[src/rtl/dp_read_ctrl_if.sv]
// dp_read_ctrl_if: buffer port-B / write-commit / output-stream bundle for dp_read_ctrl
//   wr_push      writer committed one word this cycle
//   rd_en        read strobe to buffer port B
//   rd_addr      read address to buffer port B
//   rd_data      buffer read data, one cycle after rd_en
//   out_data     stream data
//   out_valid    stream data valid
//   out_ready    downstream accepts on out_valid && out_ready
//   count        committed words not yet fetched
//   empty        count == 0
//   overflow_err sticky push-while-full flag
interface dp_read_ctrl_if #(
    parameter int DATA_W = 8,
    parameter int ADDR_W = 4
);
    logic              wr_push;
    logic              rd_en;
    logic [ADDR_W-1:0] rd_addr;
    logic [DATA_W-1:0] rd_data;
    logic [DATA_W-1:0] out_data;
    logic              out_valid;
    logic              out_ready;
    logic [ADDR_W:0]   count;
    logic              empty;
    logic              overflow_err;
    modport master (
        input  wr_push, rd_data, out_ready,
        output rd_en, rd_addr, out_data, out_valid, count, empty, overflow_err
    );
    modport slave (
        output wr_push, rd_data, out_ready,
        input  rd_en, rd_addr, out_data, out_valid, count, empty, overflow_err
    );
endinterface

[src/rtl/dp_read_ctrl.sv]
// dp_read_ctrl: self-timed drain engine for the read port of the dual-port word buffer
//   clk  rising-edge clock
//   rst  asynchronous active-low reset
//   bus  dp_read_ctrl_if master: push commits in, buffer read port out, valid/ready stream out
module dp_read_ctrl #(
    parameter int DATA_W = 8,
    parameter int ADDR_W = 4
) (
    input logic           clk,
    input logic           rst,
    dp_read_ctrl_if.master bus
);
    localparam int DEPTH = 2 ** ADDR_W;
    localparam logic [ADDR_W:0] FULL = (ADDR_W + 1)'(DEPTH);
    localparam logic [ADDR_W:0] ONE = (ADDR_W + 1)'(1);
    localparam logic [1:0] IDLE  = 2'd0;
    localparam logic [1:0] WAIT  = 2'd1;
    localparam logic [1:0] VALID = 2'd2;
    logic [1:0]        state;
    logic [ADDR_W-1:0] rd_ptr;
    logic [ADDR_W:0]   cnt;
    logic [DATA_W-1:0] data_q;
    logic              ovf;
    logic              rd_en;
    logic              push_ok;
    always_comb begin
        rd_en   = cnt != '0 && (state == IDLE || (state == VALID && bus.out_ready));
        // a push while full is still legal when a fetch frees a slot in the same cycle
        push_ok = bus.wr_push && (cnt != FULL || rd_en);
    end
    always_ff @(posedge clk or negedge rst) begin
        if (!rst) begin
            state  <= IDLE;
            rd_ptr <= '0;
            cnt    <= '0;
            data_q <= '0;
            ovf    <= 1'b0;
        end else begin
            rd_ptr <= rd_ptr + ADDR_W'(rd_en);
            if (push_ok != rd_en)
                cnt <= push_ok ? cnt + ONE : cnt - ONE;
            if (bus.wr_push && !push_ok)
                ovf <= 1'b1;
            state <= rd_en ? WAIT :
                     state == WAIT ? VALID :
                     (state == VALID && bus.out_ready) ? IDLE : state;
            if (state == WAIT)
                data_q <= bus.rd_data;
        end
    end
    assign bus.rd_en        = rd_en;
    assign bus.rd_addr      = rd_ptr;
    assign bus.out_data     = data_q;
    assign bus.out_valid    = state == VALID;
    assign bus.count        = cnt;
    assign bus.empty        = cnt == '0;
    assign bus.overflow_err = ovf;
endmodule

[src/flat_wrapper.sv]
// flat-port wrapper written by rule: the top's interface ports become plain ports
module dp_read_ctrl_flat 
#(
    parameter int DATA_W = 8,
    parameter int ADDR_W = 4
)
  (clk, rst, bus_wr_push, bus_rd_data, bus_out_ready, bus_rd_en, bus_rd_addr, bus_out_data, bus_out_valid, bus_count, bus_empty, bus_overflow_err);
  dp_read_ctrl_if #(.DATA_W(DATA_W), .ADDR_W(ADDR_W)) bus_i ();
  input logic clk;
  input logic rst;
  input wire logic [$bits(bus_i.wr_push)-1:0] bus_wr_push;
  input wire logic [$bits(bus_i.rd_data)-1:0] bus_rd_data;
  input wire logic [$bits(bus_i.out_ready)-1:0] bus_out_ready;
  output wire logic [$bits(bus_i.rd_en)-1:0] bus_rd_en;
  output wire logic [$bits(bus_i.rd_addr)-1:0] bus_rd_addr;
  output wire logic [$bits(bus_i.out_data)-1:0] bus_out_data;
  output wire logic [$bits(bus_i.out_valid)-1:0] bus_out_valid;
  output wire logic [$bits(bus_i.count)-1:0] bus_count;
  output wire logic [$bits(bus_i.empty)-1:0] bus_empty;
  output wire logic [$bits(bus_i.overflow_err)-1:0] bus_overflow_err;
  assign bus_i.wr_push = bus_wr_push;
  assign bus_i.rd_data = bus_rd_data;
  assign bus_i.out_ready = bus_out_ready;
  assign bus_rd_en = bus_i.rd_en;
  assign bus_rd_addr = bus_i.rd_addr;
  assign bus_out_data = bus_i.out_data;
  assign bus_out_valid = bus_i.out_valid;
  assign bus_count = bus_i.count;
  assign bus_empty = bus_i.empty;
  assign bus_overflow_err = bus_i.overflow_err;
  dp_read_ctrl #(.DATA_W(DATA_W), .ADDR_W(ADDR_W)) u_core (.clk(clk), .rst(rst), .bus(bus_i));
endmodule
[config.mk]
export PLATFORM = asap7
export DESIGN_NAME = dp_read_ctrl_flat
export DESIGN_NICKNAME = d
export VERILOG_FILES = /design/src/rtl/dp_read_ctrl_if.sv /design/src/rtl/dp_read_ctrl.sv /design/src/flat_wrapper.sv
export SDC_FILE = /design/constraint.sdc
export NUM_CORES = 1
export LEC_CHECK = 0
export ABC_AREA = 1
export BUFFER_PORTS_ARGS = -buffer_cell BUFx2_ASAP7_75t_R
export CELL_PAD_IN_SITES_DETAIL_PLACEMENT = 1
export CELL_PAD_IN_SITES_GLOBAL_PLACEMENT = 1
export CORE_UTILIZATION = 40
export CORNER = WC
export DETAILED_ROUTE_END_ITERATION = 12
export HOLD_SLACK_MARGIN = 2.0
export PLACE_DENSITY_LB_ADDON = 0.1
export REMOVE_ABC_BUFFERS = 1
export SETUP_SLACK_MARGIN = 30.0
export SLEW_MARGIN = 20
export SYNTH_ARGS = -nofsm -noshare
export SYNTH_HDL_FRONTEND = slang
export SYNTH_SLANG_ARGS = --single-unit
[constraint.sdc]
# times in ps, capacitances in fF
create_clock -name clk -period 770 [get_ports clk]
set_input_delay 115.5 -clock clk [delete_from_list [all_inputs] [get_ports clk]]
set_output_delay 115.5 -clock clk [all_outputs]
set_load 1 [all_outputs]
[asap7_excerpts/config.mk]
# From asap7/config.mk (excerpt)
# The design's config.mk overrides what is set with ?=.
export DONT_USE_CELLS          = *x1p*_ASAP7* *xp*_ASAP7*
export DONT_USE_CELLS          += SDF* ICG*
export IO_PLACER_H             ?= M4
export IO_PLACER_V             ?= M5
export PLACE_DENSITY ?= 0.60
export MIN_ROUTING_LAYER       ?= M2
export MIN_CLK_ROUTING_LAYER   ?= M4
export MAX_ROUTING_LAYER       ?= M7
[asap7_excerpts/tech.lef]
# From asap7/lef/asap7_tech_1x_201209.lef (excerpt)
LAYER M2
  TYPE ROUTING ;
  DIRECTION HORIZONTAL ;
  WIDTH 0.018 ;
  PITCH 0.045 0.036 ;
END M2
LAYER M3
  TYPE ROUTING ;
  DIRECTION VERTICAL ;
  PITCH 0.036 ;
  WIDTH 0.018 ;
END M3
LAYER M4
  TYPE ROUTING ;
  DIRECTION HORIZONTAL ;
  PITCH 0.048 ;
  WIDTH 0.024 ;
END M4
LAYER M5
  TYPE ROUTING ;
  DIRECTION VERTICAL ;
  PITCH 0.048 ;
  WIDTH 0.024 ;
END M5
LAYER M6
  TYPE ROUTING ;
  DIRECTION HORIZONTAL ;
  PITCH 0.064 ;
  WIDTH 0.032 ;
END M6
LAYER M7
  TYPE ROUTING ;
  DIRECTION VERTICAL ;
  PITCH 0.064 ;
  WIDTH 0.032 ;
  TYPE ROUTING ;
  DIRECTION VERTICAL ;
END M7
# From asap7/lef/asap7sc7p5t_28_R_1x_220121a.lef (excerpt)
SITE asap7sc7p5t
  CLASS CORE ;
  SIZE 0.054 BY 0.270 ;
END asap7sc7p5t
[asap7_excerpts/setRC.tcl]
# From asap7/setRC.tcl (excerpt)
# Resistance in kohm and capacitance in fF, per um of wire. Final timing uses extracted values instead.
set_layer_rc -layer M2 -resistance 4.62311E-02 -capacitance 1.84542E-01
set_layer_rc -layer M3 -resistance 3.63251E-02 -capacitance 1.53955E-01
set_layer_rc -layer M4 -resistance 2.03083E-02 -capacitance 1.89434E-01
set_layer_rc -layer M5 -resistance 1.93005E-02 -capacitance 1.71593E-01
set_layer_rc -layer M6 -resistance 1.18619E-02 -capacitance 1.76146E-01
set_layer_rc -layer M7 -resistance 1.25311E-02 -capacitance 1.47030E-01
set_wire_rc -signal -resistance 3.23151E-02 -capacitance 1.73323E-01
set_wire_rc -clock -resistance 5.13971E-02 -capacitance 1.44549E-01
[asap7_excerpts/cells.lib]
/* Excerpt of the cell library that the flow read, with its values unchanged. It holds, for a
   selection of cell families, the type with the most instances after synthesis (run 1). Some cells
   of the worst setup path after synthesis (run 1) are included. Delay tables are given for some
   arcs of that path, cut to the rows and columns near its slews and loads. Where several tables fit
   an arc's edges, the slowest sets its delay; tables that set no delay on this path are left out.
   The other tables are samples, cut to their first index points. All files have the units and
   conditions of the first. Other cells, attributes and tables are omitted. */
/* asap7/lib/NLDM/asap7sc7p5t_AO_RVT_SS_nldm_211120.lib.gz */
library (asap7sc7p5t_AO_RVT_SS_nldm_211120) {
  delay_model : table_lookup;
  capacitive_load_unit (1,ff);
  leakage_power_unit : "1pW";
  time_unit : "1ps";
  voltage_unit : "1V";
  nom_temperature : 100;
  nom_voltage : 0.63;
  operating_conditions (PVT_0P63V_100C) {
    process : 1;
    temperature : 100;
    voltage : 0.63;
  }
  lu_table_template (delay_template_7x7_x1) {
    variable_1 : input_net_transition;
    variable_2 : total_output_net_capacitance;
  }
  cell (AO21x1_ASAP7_75t_R) {
    area : 0.08748;
    leakage_power () {
      value : 1595.57;
    }
    pin (Y) {
      direction : output;
      function : "(A1 * A2) + (B)";
    }
    pin (A1) {
      direction : input;
      capacitance : 0.514506;
    }
    pin (A2) {
      direction : input;
      capacitance : 0.528252;
    }
    pin (B) {
      direction : input;
      capacitance : 0.529141;
    }
  }
  cell (AOI21x1_ASAP7_75t_R) {
    area : 0.11664;
    pin (Y) {
      direction : output;
      function : "(!A1 * !B) + (!A2 * !B)";
      timing () {
        related_pin : "A2";
        timing_sense : negative_unate;
        timing_type : combinational;
        cell_rise (delay_template_7x7_x1) {
          index_1 ("40, 80, 160");
          index_2 ("5.76, 11.52, 23.04");
          values ( \
            "55.9967, 92.5412, 165.263", \
            "66.3129, 102.806, 175.137", \
            "82.5245, 122.307, 196.061" \
          );
        }
      }
    }
    pin (A1) {
      direction : input;
      capacitance : 1.02945;
    }
    pin (A2) {
      direction : input;
      capacitance : 0.885352;
    }
    pin (B) {
      direction : input;
      capacitance : 1.06635;
    }
  }
}
/* asap7/lib/NLDM/asap7sc7p5t_INVBUF_RVT_SS_nldm_220122.lib.gz */
library (asap7sc7p5t_INVBUF_RVT_SS_nldm_211120) {
  lu_table_template (delay_template_7x7_x1) {
    variable_1 : input_net_transition;
    variable_2 : total_output_net_capacitance;
  }
  cell (INVx1_ASAP7_75t_R) {
    area : 0.04374;
    leakage_power () {
      value : 707.158;
    }
    pin (Y) {
      direction : output;
      function : "!A";
      timing () {
        related_pin : "A";
        timing_sense : negative_unate;
        timing_type : combinational;
        cell_fall (delay_template_7x7_x1) {
          index_1 ("20, 40");
          index_2 ("0.72, 1.44");
          values ( \
            "13.3213, 17.2632", \
            "17.9629, 23.5335" \
          );
        }
      }
    }
    pin (A) {
      direction : input;
      capacitance : 0.578766;
    }
  }
}
/* asap7/lib/NLDM/asap7sc7p5t_SEQ_RVT_SS_nldm_220123.lib */
library (asap7sc7p5t_SEQ_RVT_SS_nldm_220123) {
  power_lut_template (passive_power_template_7x1) {
    variable_1 : input_transition_time;
  }
  cell (DFFASRHQNx1_ASAP7_75t_R) {
    area : 0.37908;
    leakage_power () {
      value : 4004.39;
    }
    pin (QN) {
      direction : output;
      function : "IQN";
    }
    pin (CLK) {
      direction : input;
      capacitance : 0.433982;
      internal_power () {
        when : "(!D * !RESETN * !SETN * !QN)";
        rise_power (passive_power_template_7x1) {
          index_1 ("5, 10");
          values ( \
            "0.212268, 0.210696" \
          );
        }
      }
    }
    pin (D) {
      direction : input;
      capacitance : 0.527811;
    }
    pin (RESETN) {
      direction : input;
      capacitance : 0.704025;
    }
    pin (SETN) {
      direction : input;
      capacitance : 1.02641;
    }
    ff (IQN,IQNN) {
      clear : "!SETN";
      clocked_on : "CLK";
      next_state : "!D";
      preset : "!RESETN";
    }
  }
}
/* asap7/lib/NLDM/asap7sc7p5t_SIMPLE_RVT_SS_nldm_211120.lib.gz */
library (asap7sc7p5t_SIMPLE_RVT_SS_nldm_211120) {
  lu_table_template (delay_template_7x7_x1) {
    variable_1 : input_net_transition;
    variable_2 : total_output_net_capacitance;
  }
  power_lut_template (power_template_7x7_x1) {
    variable_1 : input_transition_time;
    variable_2 : total_output_net_capacitance;
  }
  cell (MAJx2_ASAP7_75t_R) {
    area : 0.13122;
    pin (Y) {
      direction : output;
      function : "(A * B) + (A * C) + (B * C)";
      timing () {
        related_pin : "A";
        timing_sense : positive_unate;
        timing_type : combinational;
        when : "(!B * C)";
        cell_rise (delay_template_7x7_x1) {
          index_1 ("80, 160");
          index_2 ("1.44, 2.88, 5.76");
          values ( \
            "53.6723, 59.6099, 69.9616", \
            "68.196, 74.3523, 84.7703" \
          );
        }
      }
    }
    pin (A) {
      direction : input;
      capacitance : 0.55588;
    }
    pin (B) {
      direction : input;
      capacitance : 1.04623;
    }
    pin (C) {
      direction : input;
      capacitance : 0.882621;
    }
  }
  cell (NAND2x1_ASAP7_75t_R) {
    area : 0.08748;
    pin (Y) {
      direction : output;
      function : "(!A) + (!B)";
      timing () {
        related_pin : "B";
        timing_sense : negative_unate;
        timing_type : combinational;
        cell_rise (delay_template_7x7_x1) {
          index_1 ("20, 40, 80, 160");
          index_2 ("0.72, 1.44, 2.88");
          values ( \
            "17.548, 22.3197, 31.8669", \
            "23.1055, 29.3877, 39.2225", \
            "30.7731, 39.3122, 52.6255", \
            "41.2719, 53.0757, 71.5333" \
          );
        }
      }
    }
    pin (A) {
      direction : input;
      capacitance : 0.924899;
    }
    pin (B) {
      direction : input;
      capacitance : 0.924444;
    }
  }
  cell (NOR3x1_ASAP7_75t_R) {
    area : 0.16038;
    pin (Y) {
      direction : output;
      function : "(!A * !B * !C)";
      timing () {
        related_pin : "A";
        timing_sense : negative_unate;
        timing_type : combinational;
        cell_fall (delay_template_7x7_x1) {
          index_1 ("20, 40, 80");
          index_2 ("0.72, 1.44, 2.88");
          values ( \
            "17.1433, 20.8704, 28.2266", \
            "22.7347, 27.818, 35.7612", \
            "30.8002, 37.7588, 48.6215" \
          );
        }
      }
    }
    pin (A) {
      direction : input;
      capacitance : 1.23665;
    }
    pin (B) {
      direction : input;
      capacitance : 1.19875;
    }
    pin (C) {
      direction : input;
      capacitance : 1.15363;
    }
  }
  cell (XOR2x1_ASAP7_75t_R) {
    area : 0.17496;
    pin (Y) {
      direction : output;
      function : "(A * !B) + (!A * B)";
      timing () {
        related_pin : "A";
        timing_sense : positive_unate;
        timing_type : combinational;
        when : "!B";
        cell_rise (delay_template_7x7_x1) {
          index_1 ("10, 20, 40, 80");
          index_2 ("0.72, 1.44");
          values ( \
            "26.5672, 31.5851", \
            "30.161, 35.1193", \
            "36.3141, 41.2453", \
            "45.121, 50.0393" \
          );
        }
      }
    }
    pin (A) {
      direction : input;
      capacitance : 1.40758;
    }
    pin (B) {
      direction : input;
      capacitance : 1.41527;
    }
  }
  cell (XOR2x2_ASAP7_75t_R) {
    area : 0.16038;
    leakage_power () {
      value : 3291.53;
    }
    pin (Y) {
      direction : output;
      function : "(A * !B) + (!A * B)";
      internal_power () {
        related_pin : "B";
        when : "!A";
        rise_power (power_template_7x7_x1) {
          index_1 ("5, 10, 20");
          index_2 ("1.44, 2.88");
          values ( \
            "0.156537, 0.161325", \
            "0.155576, 0.160171", \
            "0.154277, 0.158689" \
          );
        }
      }
    }
    pin (A) {
      direction : input;
      capacitance : 0.847255;
    }
    pin (B) {
      direction : input;
      capacitance : 0.901156;
    }
  }
}
== Cells and area after synthesis (run 1), for the excerpt's cell types ==
{| class="wikitable"
|+ Cells by type
! library cell !! number !! total area (µm²)
|-
| INVx1 || 23 || 1.006
|-
| DFFASRHQNx1 || 20 || 7.582
|-
| XOR2x2 || 11 || 1.764
|-
| AO21x1 || 11 || 0.962
|-
| NAND2x1 || 7 || 0.612
|-
| AOI21x1 || 2 || 0.233
|-
| XOR2x1 || 1 || 0.175
|-
| NOR3x1 || 1 || 0.160
|-
| MAJx2 || 1 || 0.131
|-
| other types (13) || 30 || 3.178
|-
| all cells || 107 || 15.805
|}

== Cell delays on the worst setup path before layout (run 1) ==
OpenSTA, ideal clock, no wires.

* Kind: flip-flop to flip-flop
* Clock arrival at the launching flip-flop: 0.0 ps

{| class="wikitable"
|+ Arcs
! library cell !! timing arc !! edges !! input transition (ps) !! output load (fF) !! arc delay (ps)
|-
| DFFASRHQNx1 || CLK to QN || rise to fall || 0.0 || 3.71 || 108.0
|-
| NAND2x1 || B to Y || fall to rise || 67.9 || 2.64 || 46.5
|-
| NOR3x1 || A to Y || rise to fall || 55.6 || 2.57 || 38.8
|-
| AOI21x1 || A2 to Y || fall to rise || 49.7 || 6.56 || 63.6
|-
| MAJx2 || A to Y || rise to rise || 104.4 || 1.45 || 58.2
|-
| INVx1 || A to Y || rise to fall || 23.1 || 1.40 || 18.0
|-
| FAx1 || CI to CON || fall to rise || 19.4 || 0.90 || 34.2
|-
| XOR2x2 || B to Y || rise to fall || 63.7 || 1.73 || 52.5
|-
| NAND2x2 || A to Y || fall to rise || 21.8 || 1.41 || 20.7
|-
| XOR2x1 || A to Y || rise to rise || 22.5 || 0.53 || 29.6
|}

* Arrival time: 470.1 ps
* Data required time: 731.6 ps
* Setup slack: 261.5 ps

==> metrics.md, run 1 <==
| Metric | Value |
|---|---|
| M2 Wirelength | `108 microns` |
| Yosys warns | `1` |
| DRT iter0 DRCs | `19` |
| Vias in the first global route | `1047` |
| Worst endpoint data arrival time | `574 ps` |
| Resize count post-CTS | `0` |
| Number of library cell types mapped by synthesis | `22` |
| Run status | `complete, no violations` |
| Max-cap check violation count | `0` |
| Crit-path slowest cell | `DFFASRHQNx1` |
| Post-synth top cells | `INVx1 (23), DFFASRHQNx1 (20), AO21x1 (11), XOR2x2 (11), AND3x1 (8)` |
| Critical-path maximum fanout | `6` |
| Number of buffers added for setup after CTS | `0` |
| Routed length per instance | `1.43 microns` |
| Sum of negative setup slack | `0 ps` |
| Tightest Pin Transition | `144 ps` |
| Post-synthesis area per instance | `0.148 sq um` |
| Worst-case hold slack | `61.3 ps` |
| Standby leakage power | `0.165 uW` |
| Worst Setup Start Kind | `flop` |
| DRC | `0` |
| Type of the most critical hold path | `in -> async` |
| Clock slew at the register clock pins of the worst setup and hold paths | `48 ps` |
| Async set-reset flop share out of synthesis | `1.00` |
| Total CTS buffers | `3` |
| Max-slew violation total from the final report | `0` |
| Number of inserted diodes | `0` |
| Root buffer selected by CTS | `BUFx2` |
| Chain of cells forming the critical path | `NAND2x1 -> NOR3x1 -> AOI21x1 -> MAJx2 -> INVx1 -> FAx1 -> XOR2x2 -> NAND2x2 -> XOR2x1` |
| Setup repair after global routing missed its margin | `false` |
| Minimum setup slack after placement | `237 ps` |
| Weighted congestion reported at the end of routability-driven placement | `0.487` |
| Height of the die | `8.29 microns` |
| Fraction of final layout cells sized beyond drive strength 1 | `0.342` |
| Finish-stage setup viols | `0` |
| Number of instances in the placed design | `199` |
| Number of synthesized register bits | `20` |
| # hold bufs at CTS | `0` |
| Total routed wirelength | `288 microns` |
| Skew final | `5.79 ps` |
| Vias per Instance | `5.05` |
| Most area-hungry cell type in the Yosys netlist | `DFFASRHQNx1` |
| Worst r2r path cells | `9` |
| Floorplan row count | `22` |
| Maximum number of pins on one net before global-route repair | `21` |
| Number of nets in the final layout | `173` |
| Total power | `141 uW` |
| Die Width | `8.29 microns` |
| Non-filler cells in the finished layout | `202` |
| First-pass GRT wire length | `478 microns` |
| Largest cells by area after synthesis | `DFFASRHQNx1 (48%), XOR2x2 (11%), INVx1 (6.4%)` |
| Final HPWL DP | `234 microns` |
| Area fraction of the dominant cell type after synthesis | `0.480` |
| Effective utilization at floorplan | `0.428` |
| Normalized max-slew margin | `0.551` |
| Remaining global-route overflow | `0` |
| Area of the mapped netlist | `15.8 sq um` |
| Routed M4 length | `25 microns` |
| Endpoint of the most critical register-to-register path | `u_core.bus.count[3]` |
| Setup CP Type | `reg -> reg` |
| Count of fill cells added during filler insertion | `272` |
| Sequential area share after synthesis | `0.480` |
| CP bufs+invs | `1` |
| Drt pass-1 iters | `2` |
| Number of sinks on the clock net | `20` |
| Port buffer count | `32` |
| Total I/O pin count | `33` |
| Gate family responsible for the most delay along the worst path | `flip-flops` |
| Floorplan Core Area | `36.9 sq um` |
| Worst reg2reg startpoint | `u_core.bus.count[0]` |
| Count of final hold-check violations | `0` |
| Clock tree from TritonCTS | `built` |
| Global routing usage summed across all routing layers | `0.0563` |
| Setup slack of the worst register-to-register path | `234 ps` |
| Share of the cycle needed by the critical path after routing | `0.697` |
| Ratio of total power to cell area | `6980 mW/mm^2` |
| Worst IR drop on VDD | `1.52 mV` |
| Delay of the slowest cell on the worst path | `139 ps` |
| Number of H-tree branching levels | `1` |
| Area of the die | `68.6 sq um` |
| Post-route antenna net violation count | `0` |
| Number of buffers on the longest clock path | `2` |
| Dominant synthesized flop cell | `DFFASRHQNx1` |
| Final critical-path required period | `536 ps` |
| Critical Path Sink Type | `flop` |
| Achievable clock frequency | `1860 MHz` |
| Cell count after synthesis | `107` |
| Count of vias placed by the detailed router | `1021` |
| Top-count cell post-synth | `INVx1` |
| Worst Path Required | `808 ps` |
| Synthesis-to-finish area growth | `27.7%` |
| Clock latency of the later-clocked register in the worst-skew pair | `66 ps` |
| Detailed-routed wire length on M3 | `137 microns` |
| Smallest setup slack after layout | `234 ps` |
## routing by layer
metal | vias up | global-route usage | part of all wire
M1 | 402 | - | -
M2 | 554 | 0.124 | 0.38
M3 | 46 | 0.105 | 0.48
M4 | 19 | 0.0207 | 0.087
M5 | 0 | 0.0281 | 0.056
M6 | 0 | 0 | 0
M7 | - | 0 | 0
## kinds of logic (layout without fill, tap and decap cells)
logic type	after synthesis	after routing	synth area share
AO/OA/AOI/OAI	17	17	0.109
buffers and inverters	28	60	0.0941
flip-flops	20	20	0.480
AND/OR/NAND/NOR	27	27	0.171
other	1	20	0.00277
adder cells (fa/ha/maj)	2	2	0.0212
XOR/XNOR	12	12	0.123
## worst max path at each step
stage / start / to / slack (ps) / cells past startpoint
final: u_core.bus.count[0] / u_core.bus.count[3] / 234 / 9
after global routing: u_core.bus.count[0] / u_core.bus.count[3] / 215 / 9
after CTS: u_core.bus.count[0] / u_core.bus.count[3] / 232 / 9
after detailed placement: u_core.bus.count[0] / u_core.bus.count[3] / 237 / 9
after global placement: u_core.bus.count[3] / u_core.bus.count[3] / 245 / 9
after floorplan: u_core.bus.count[3] / u_core.bus.count[3] / 261 / 9
## cells in the final DEF, fill, tap and decap left out, drive strengths merged
cell type   n
DFFASRHQN  20
OAI21       3
NAND2       8
NOR2        6
AO21       11
INV        25
AOI211      1
AND3        8
NOR3        1
AND2        3
XOR2       12
MAJ         1
AND5        1
TIEHI      20
BUF        35
AOI21       2
FA          1
## sequential cells by signal (all words and copies together), names as in the netlist
name and flops:
u_core.bus.overflow_err 1, u_core.bus.rd_addr 4, u_core.bus.count 5, u_core.state 2
u_core.bus.out_data 8
## power by group
part | switching [uW] | internal (uW)
clock network | 6.62 | 3.16
registers | 10.2 | 41.7
logic | 37.5 | 41.6
total | 54.3 | 86.4
## final cells by class
| class | instances | area [sq um] | area share |
|---|---|---|---|
| clock buffers | 3 | 0.219 | 0.0108 |
| inverters | 25 | 1.20 | 0.0592 |
| multi-input cells | 58 | 6.69 | 0.332 |
| flip-flops and latches | 20 | 7.58 | 0.376 |
| well taps | 44 | 1.28 | 0.0636 |
| tie cells | 20 | 0.875 | 0.0434 |
| repair buffers | 32 | 2.33 | 0.116 |
## worst register-to-register path: stages, from the launching register on
cell and delay (ps):
DFFASRHQNx1 139, NAND2x1 41, NOR3x1 40, AOI21x1 68, MAJx2 62, INVx1 19, FAx1 35, XOR2x2 53
NAND2x2 21, XOR2x1 31
## metrics by stage
| step | utilization | area, sq um |
|---|---|---|
| after floorplan | - | 16.3 |
| after global placement | 0.541 | 20.0 |
| after detailed placement | 0.541 | 20.0 |
| after CTS | 0.547 | 20.2 |
| after global routing | 0.547 | 20.2 |
| final | 0.547 | 20.2 |
No activity file was read; power rests on OpenSTA's default activity.
==> inputs of run 2 (changes only) <==
==> constraint.sdc (replaced) <==
# times in ps, capacitances in fF
create_clock -name clk -period 510 [get_ports clk]
set_input_delay 76.5 -clock clk [delete_from_list [all_inputs] [get_ports clk]]
set_output_delay 76.5 -clock clk [all_outputs]
set_load 1 [all_outputs]
==> metrics.md, run 2 (synthesis results as in run 1) <==
| Metric | Value |
|---|---|
| Worst endpoint data arrival time | `513 ps` |
| Worst reg2reg startpoint | `u_core.bus.count[3]` |
| Share of the cycle needed by the critical path after routing | `0.912` |
| Worst r2r path cells | `9` |
| Floorplan Core Area | `36.9 sq um` |
| Critical-path maximum fanout | `5` |
| Floorplan row count | `22` |
| Clock tree from TritonCTS | `built` |
| Normalized max-slew margin | `0.563` |
| Commonest cells after routing, fill and taps aside | `BUFx2 (41), INVx1 (23), DFFASRHQNx1 (20), TIEHIx1 (20)` |
| Minimum setup slack after placement | `34.4 ps` |
| Number of inserted diodes | `0` |
| Count of final hold-check violations | `0` |
| Clock slew at the register clock pins of the worst setup and hold paths | `52 ps` |
| Internal Pwr Total | `134 uW` |
| Fraction of final layout cells sized beyond drive strength 1 | `0.366` |
| Critical Path Sink Type | `flop` |
| Effective utilization at floorplan | `0.428` |
| Number of nets in the final layout | `179` |
| Final critical-path required period | `465 ps` |
| Run status | `complete, no violations` |
| Total area of multi-input combinational cells | `6.69 sq um` |
| # hold bufs at CTS | `0` |
| Commonest non-fill, non-tap cell in the layout | `BUFx2` |
| Count of fill cells added during filler insertion | `278` |
| Smallest setup slack after layout | `44.9 ps` |
| Crit-path slowest cell | `DFFASRHQNx1` |
| Remaining global-route overflow | `0` |
| Max-cap check violation count | `0` |
| Vias per Instance | `5.30` |
| Finish-stage setup viols | `0` |
| Combinational power share | `0.602` |
| Final HPWL DP | `257 microns` |
| Weighted congestion reported at the end of routability-driven placement | `0.486` |
| DRT iter0 DRCs | `5` |
| Global routing usage summed across all routing layers | `0.0599` |
| Max-slew violation total from the final report | `0` |
| Port buffer count | `32` |
| Share of total power consumed by net switching | `0.390` |
| Gate family responsible for the most delay along the worst path | `flip-flops` |
| Total routed wirelength | `319 microns` |
| Sum of negative setup slack | `0 ps` |
| Vias in the first global route | `1093` |
| Chain of cells forming the critical path | `NAND2x1 -> NOR3x1 -> AOI21x1 -> BUFx2 -> INVx5 -> FAx1 -> XOR2x2 -> NAND2x2 -> XOR2x1` |
| Routed length per instance | `1.53 microns` |
| M2 Wirelength | `114 microns` |
| Ratio of total power to cell area | `10700 mW/mm^2` |
| Worst Path Required | `558 ps` |
| Maximum number of pins on one net before global-route repair | `21` |
| Routed M4 length | `27 microns` |
| Synthesis-to-finish area growth | `30.4%` |
| Total I/O pin count | `33` |
| Number of buffers on the longest clock path | `2` |
| Type of the most critical hold path | `in -> async` |
| Count of vias placed by the detailed router | `1102` |
| Sequential cell area | `7.58 sq um` |
| Height of the die | `8.29 microns` |
| Number of sinks on the clock net | `20` |
| Post-route antenna net violation count | `0` |
| Switching power | `85.8 uW` |
| Total CTS buffers | `3` |
| Clock latency of the later-clocked register in the worst-skew pair | `68 ps` |
| Detailed-routed wire length on M3 | `161 microns` |
| Delay of the slowest cell on the worst path | `110 ps` |
| Worst IR drop on VDD | `2.52 mV` |
| Max FFs per register | `8` |
| Setup slack of the worst register-to-register path | `45 ps` |
| First-pass GRT wire length | `507 microns` |
| Endpoint of the most critical register-to-register path | `u_core.bus.count[3]` |
| DRC | `0` |
| Setup repair after global routing missed its margin | `false` |
| Achievable clock frequency | `2150 MHz` |
| CP bufs+invs | `2` |
| Number of H-tree branching levels | `1` |
| Skew final | `6.13 ps` |
| Area of the die | `68.6 sq um` |
| Clock power share | `0.070` |
| Die Width | `8.29 microns` |
| Root buffer selected by CTS | `BUFx2` |
| Worst Setup Start Kind | `flop` |
| Tightest Pin Transition | `140 ps` |
| Relative contribution of sequential cells to total power | `0.328` |
| Standby leakage power | `0.171 uW` |
| Drt pass-1 iters | `3` |
| Setup CP Type | `reg -> reg` |
## run 2: changes by cell type in the layout (fill, tap and decap cells not counted)
cell,change
BUFx2,+6
## run 2: through the flow
| stage | instances | utilization | hold slack (ps) | total power [uW] | instance area (sq um) |
|---|---|---|---|---|---|
| 3_5_place_dp | 204 | 0.551 | 86.1 | 206 | 20.3 |
| 6_report | 208 | 0.559 | 15.5 | 220 | 20.6 |
| 2_1_floorplan | 123 | - | 48.3 | 170 | 16.3 |
| 4_1_cts | 207 | 0.557 | 20.1 | 221 | 20.5 |
| 5_1_grt | 208 | 0.559 | 17.6 | 230 | 20.6 |
| 3_3_place_gp | 204 | 0.551 | 80.9 | 203 | 20.3 |
## run 2: what timing repair did
action,CTS,global route
setup endpoints to repair,0,2
setup buffers,0,1
resized for setup,0,0
## run 2: power by group through the flow
stage / sequential (uW) / combinational, uW / clock [uW]
after CTS: 72.7 / 133 / 15.7
after global placement: 73.7 / 129 / 0
after global routing: 73.3 / 140 / 16.7
final: 72.1 / 132 / 15.5
after detailed placement: 73.8 / 132 / 0
after floorplan: 77.7 / 92.0 / 0
## run 2: layout make-up
cell class	instances	area share
timing repair buffer	38	0.134
clock buffer	3	0.0106
multi-input combinational	58	0.325
tap	44	0.0622
sequential	20	0.368
tie	20	0.0424
inverter	25	0.0580
## run 2: worst max-delay path by stage
stage	slack, ps	cells past startpoint	to	startpoint
6_report	45	9	u_core.bus.count[3]	u_core.bus.count[3]
3_3_place_gp	53	9	u_core.bus.count[3]	u_core.bus.count[2]
4_1_cts	35	9	u_core.bus.count[3]	u_core.bus.count[2]
2_1_floorplan	1	9	u_core.bus.count[3]	u_core.bus.count[3]
5_1_grt	30	9	u_core.bus.count[3]	u_core.bus.count[3]
3_5_place_dp	34	9	u_core.bus.count[3]	u_core.bus.count[2]
## run 2: worst reg2reg max path, delay by kind of cell, from the launching register on
family,cells,stage delay [ps]
AOI/OAI and AO/OA,1,31
adders and majority gates,1,40
buffers and inverters,2,74
xor gates and xnor gates,2,83
and+or+nand+nor,3,107
DFF,1,110
## run 2: per-layer routing
layer  part of all wire  global-route usage
M2                 0.36               0.118
M3                 0.50               0.126
M4                0.085              0.0201
M5                0.050              0.0281
M6                    0                   0
M7                    0                   0
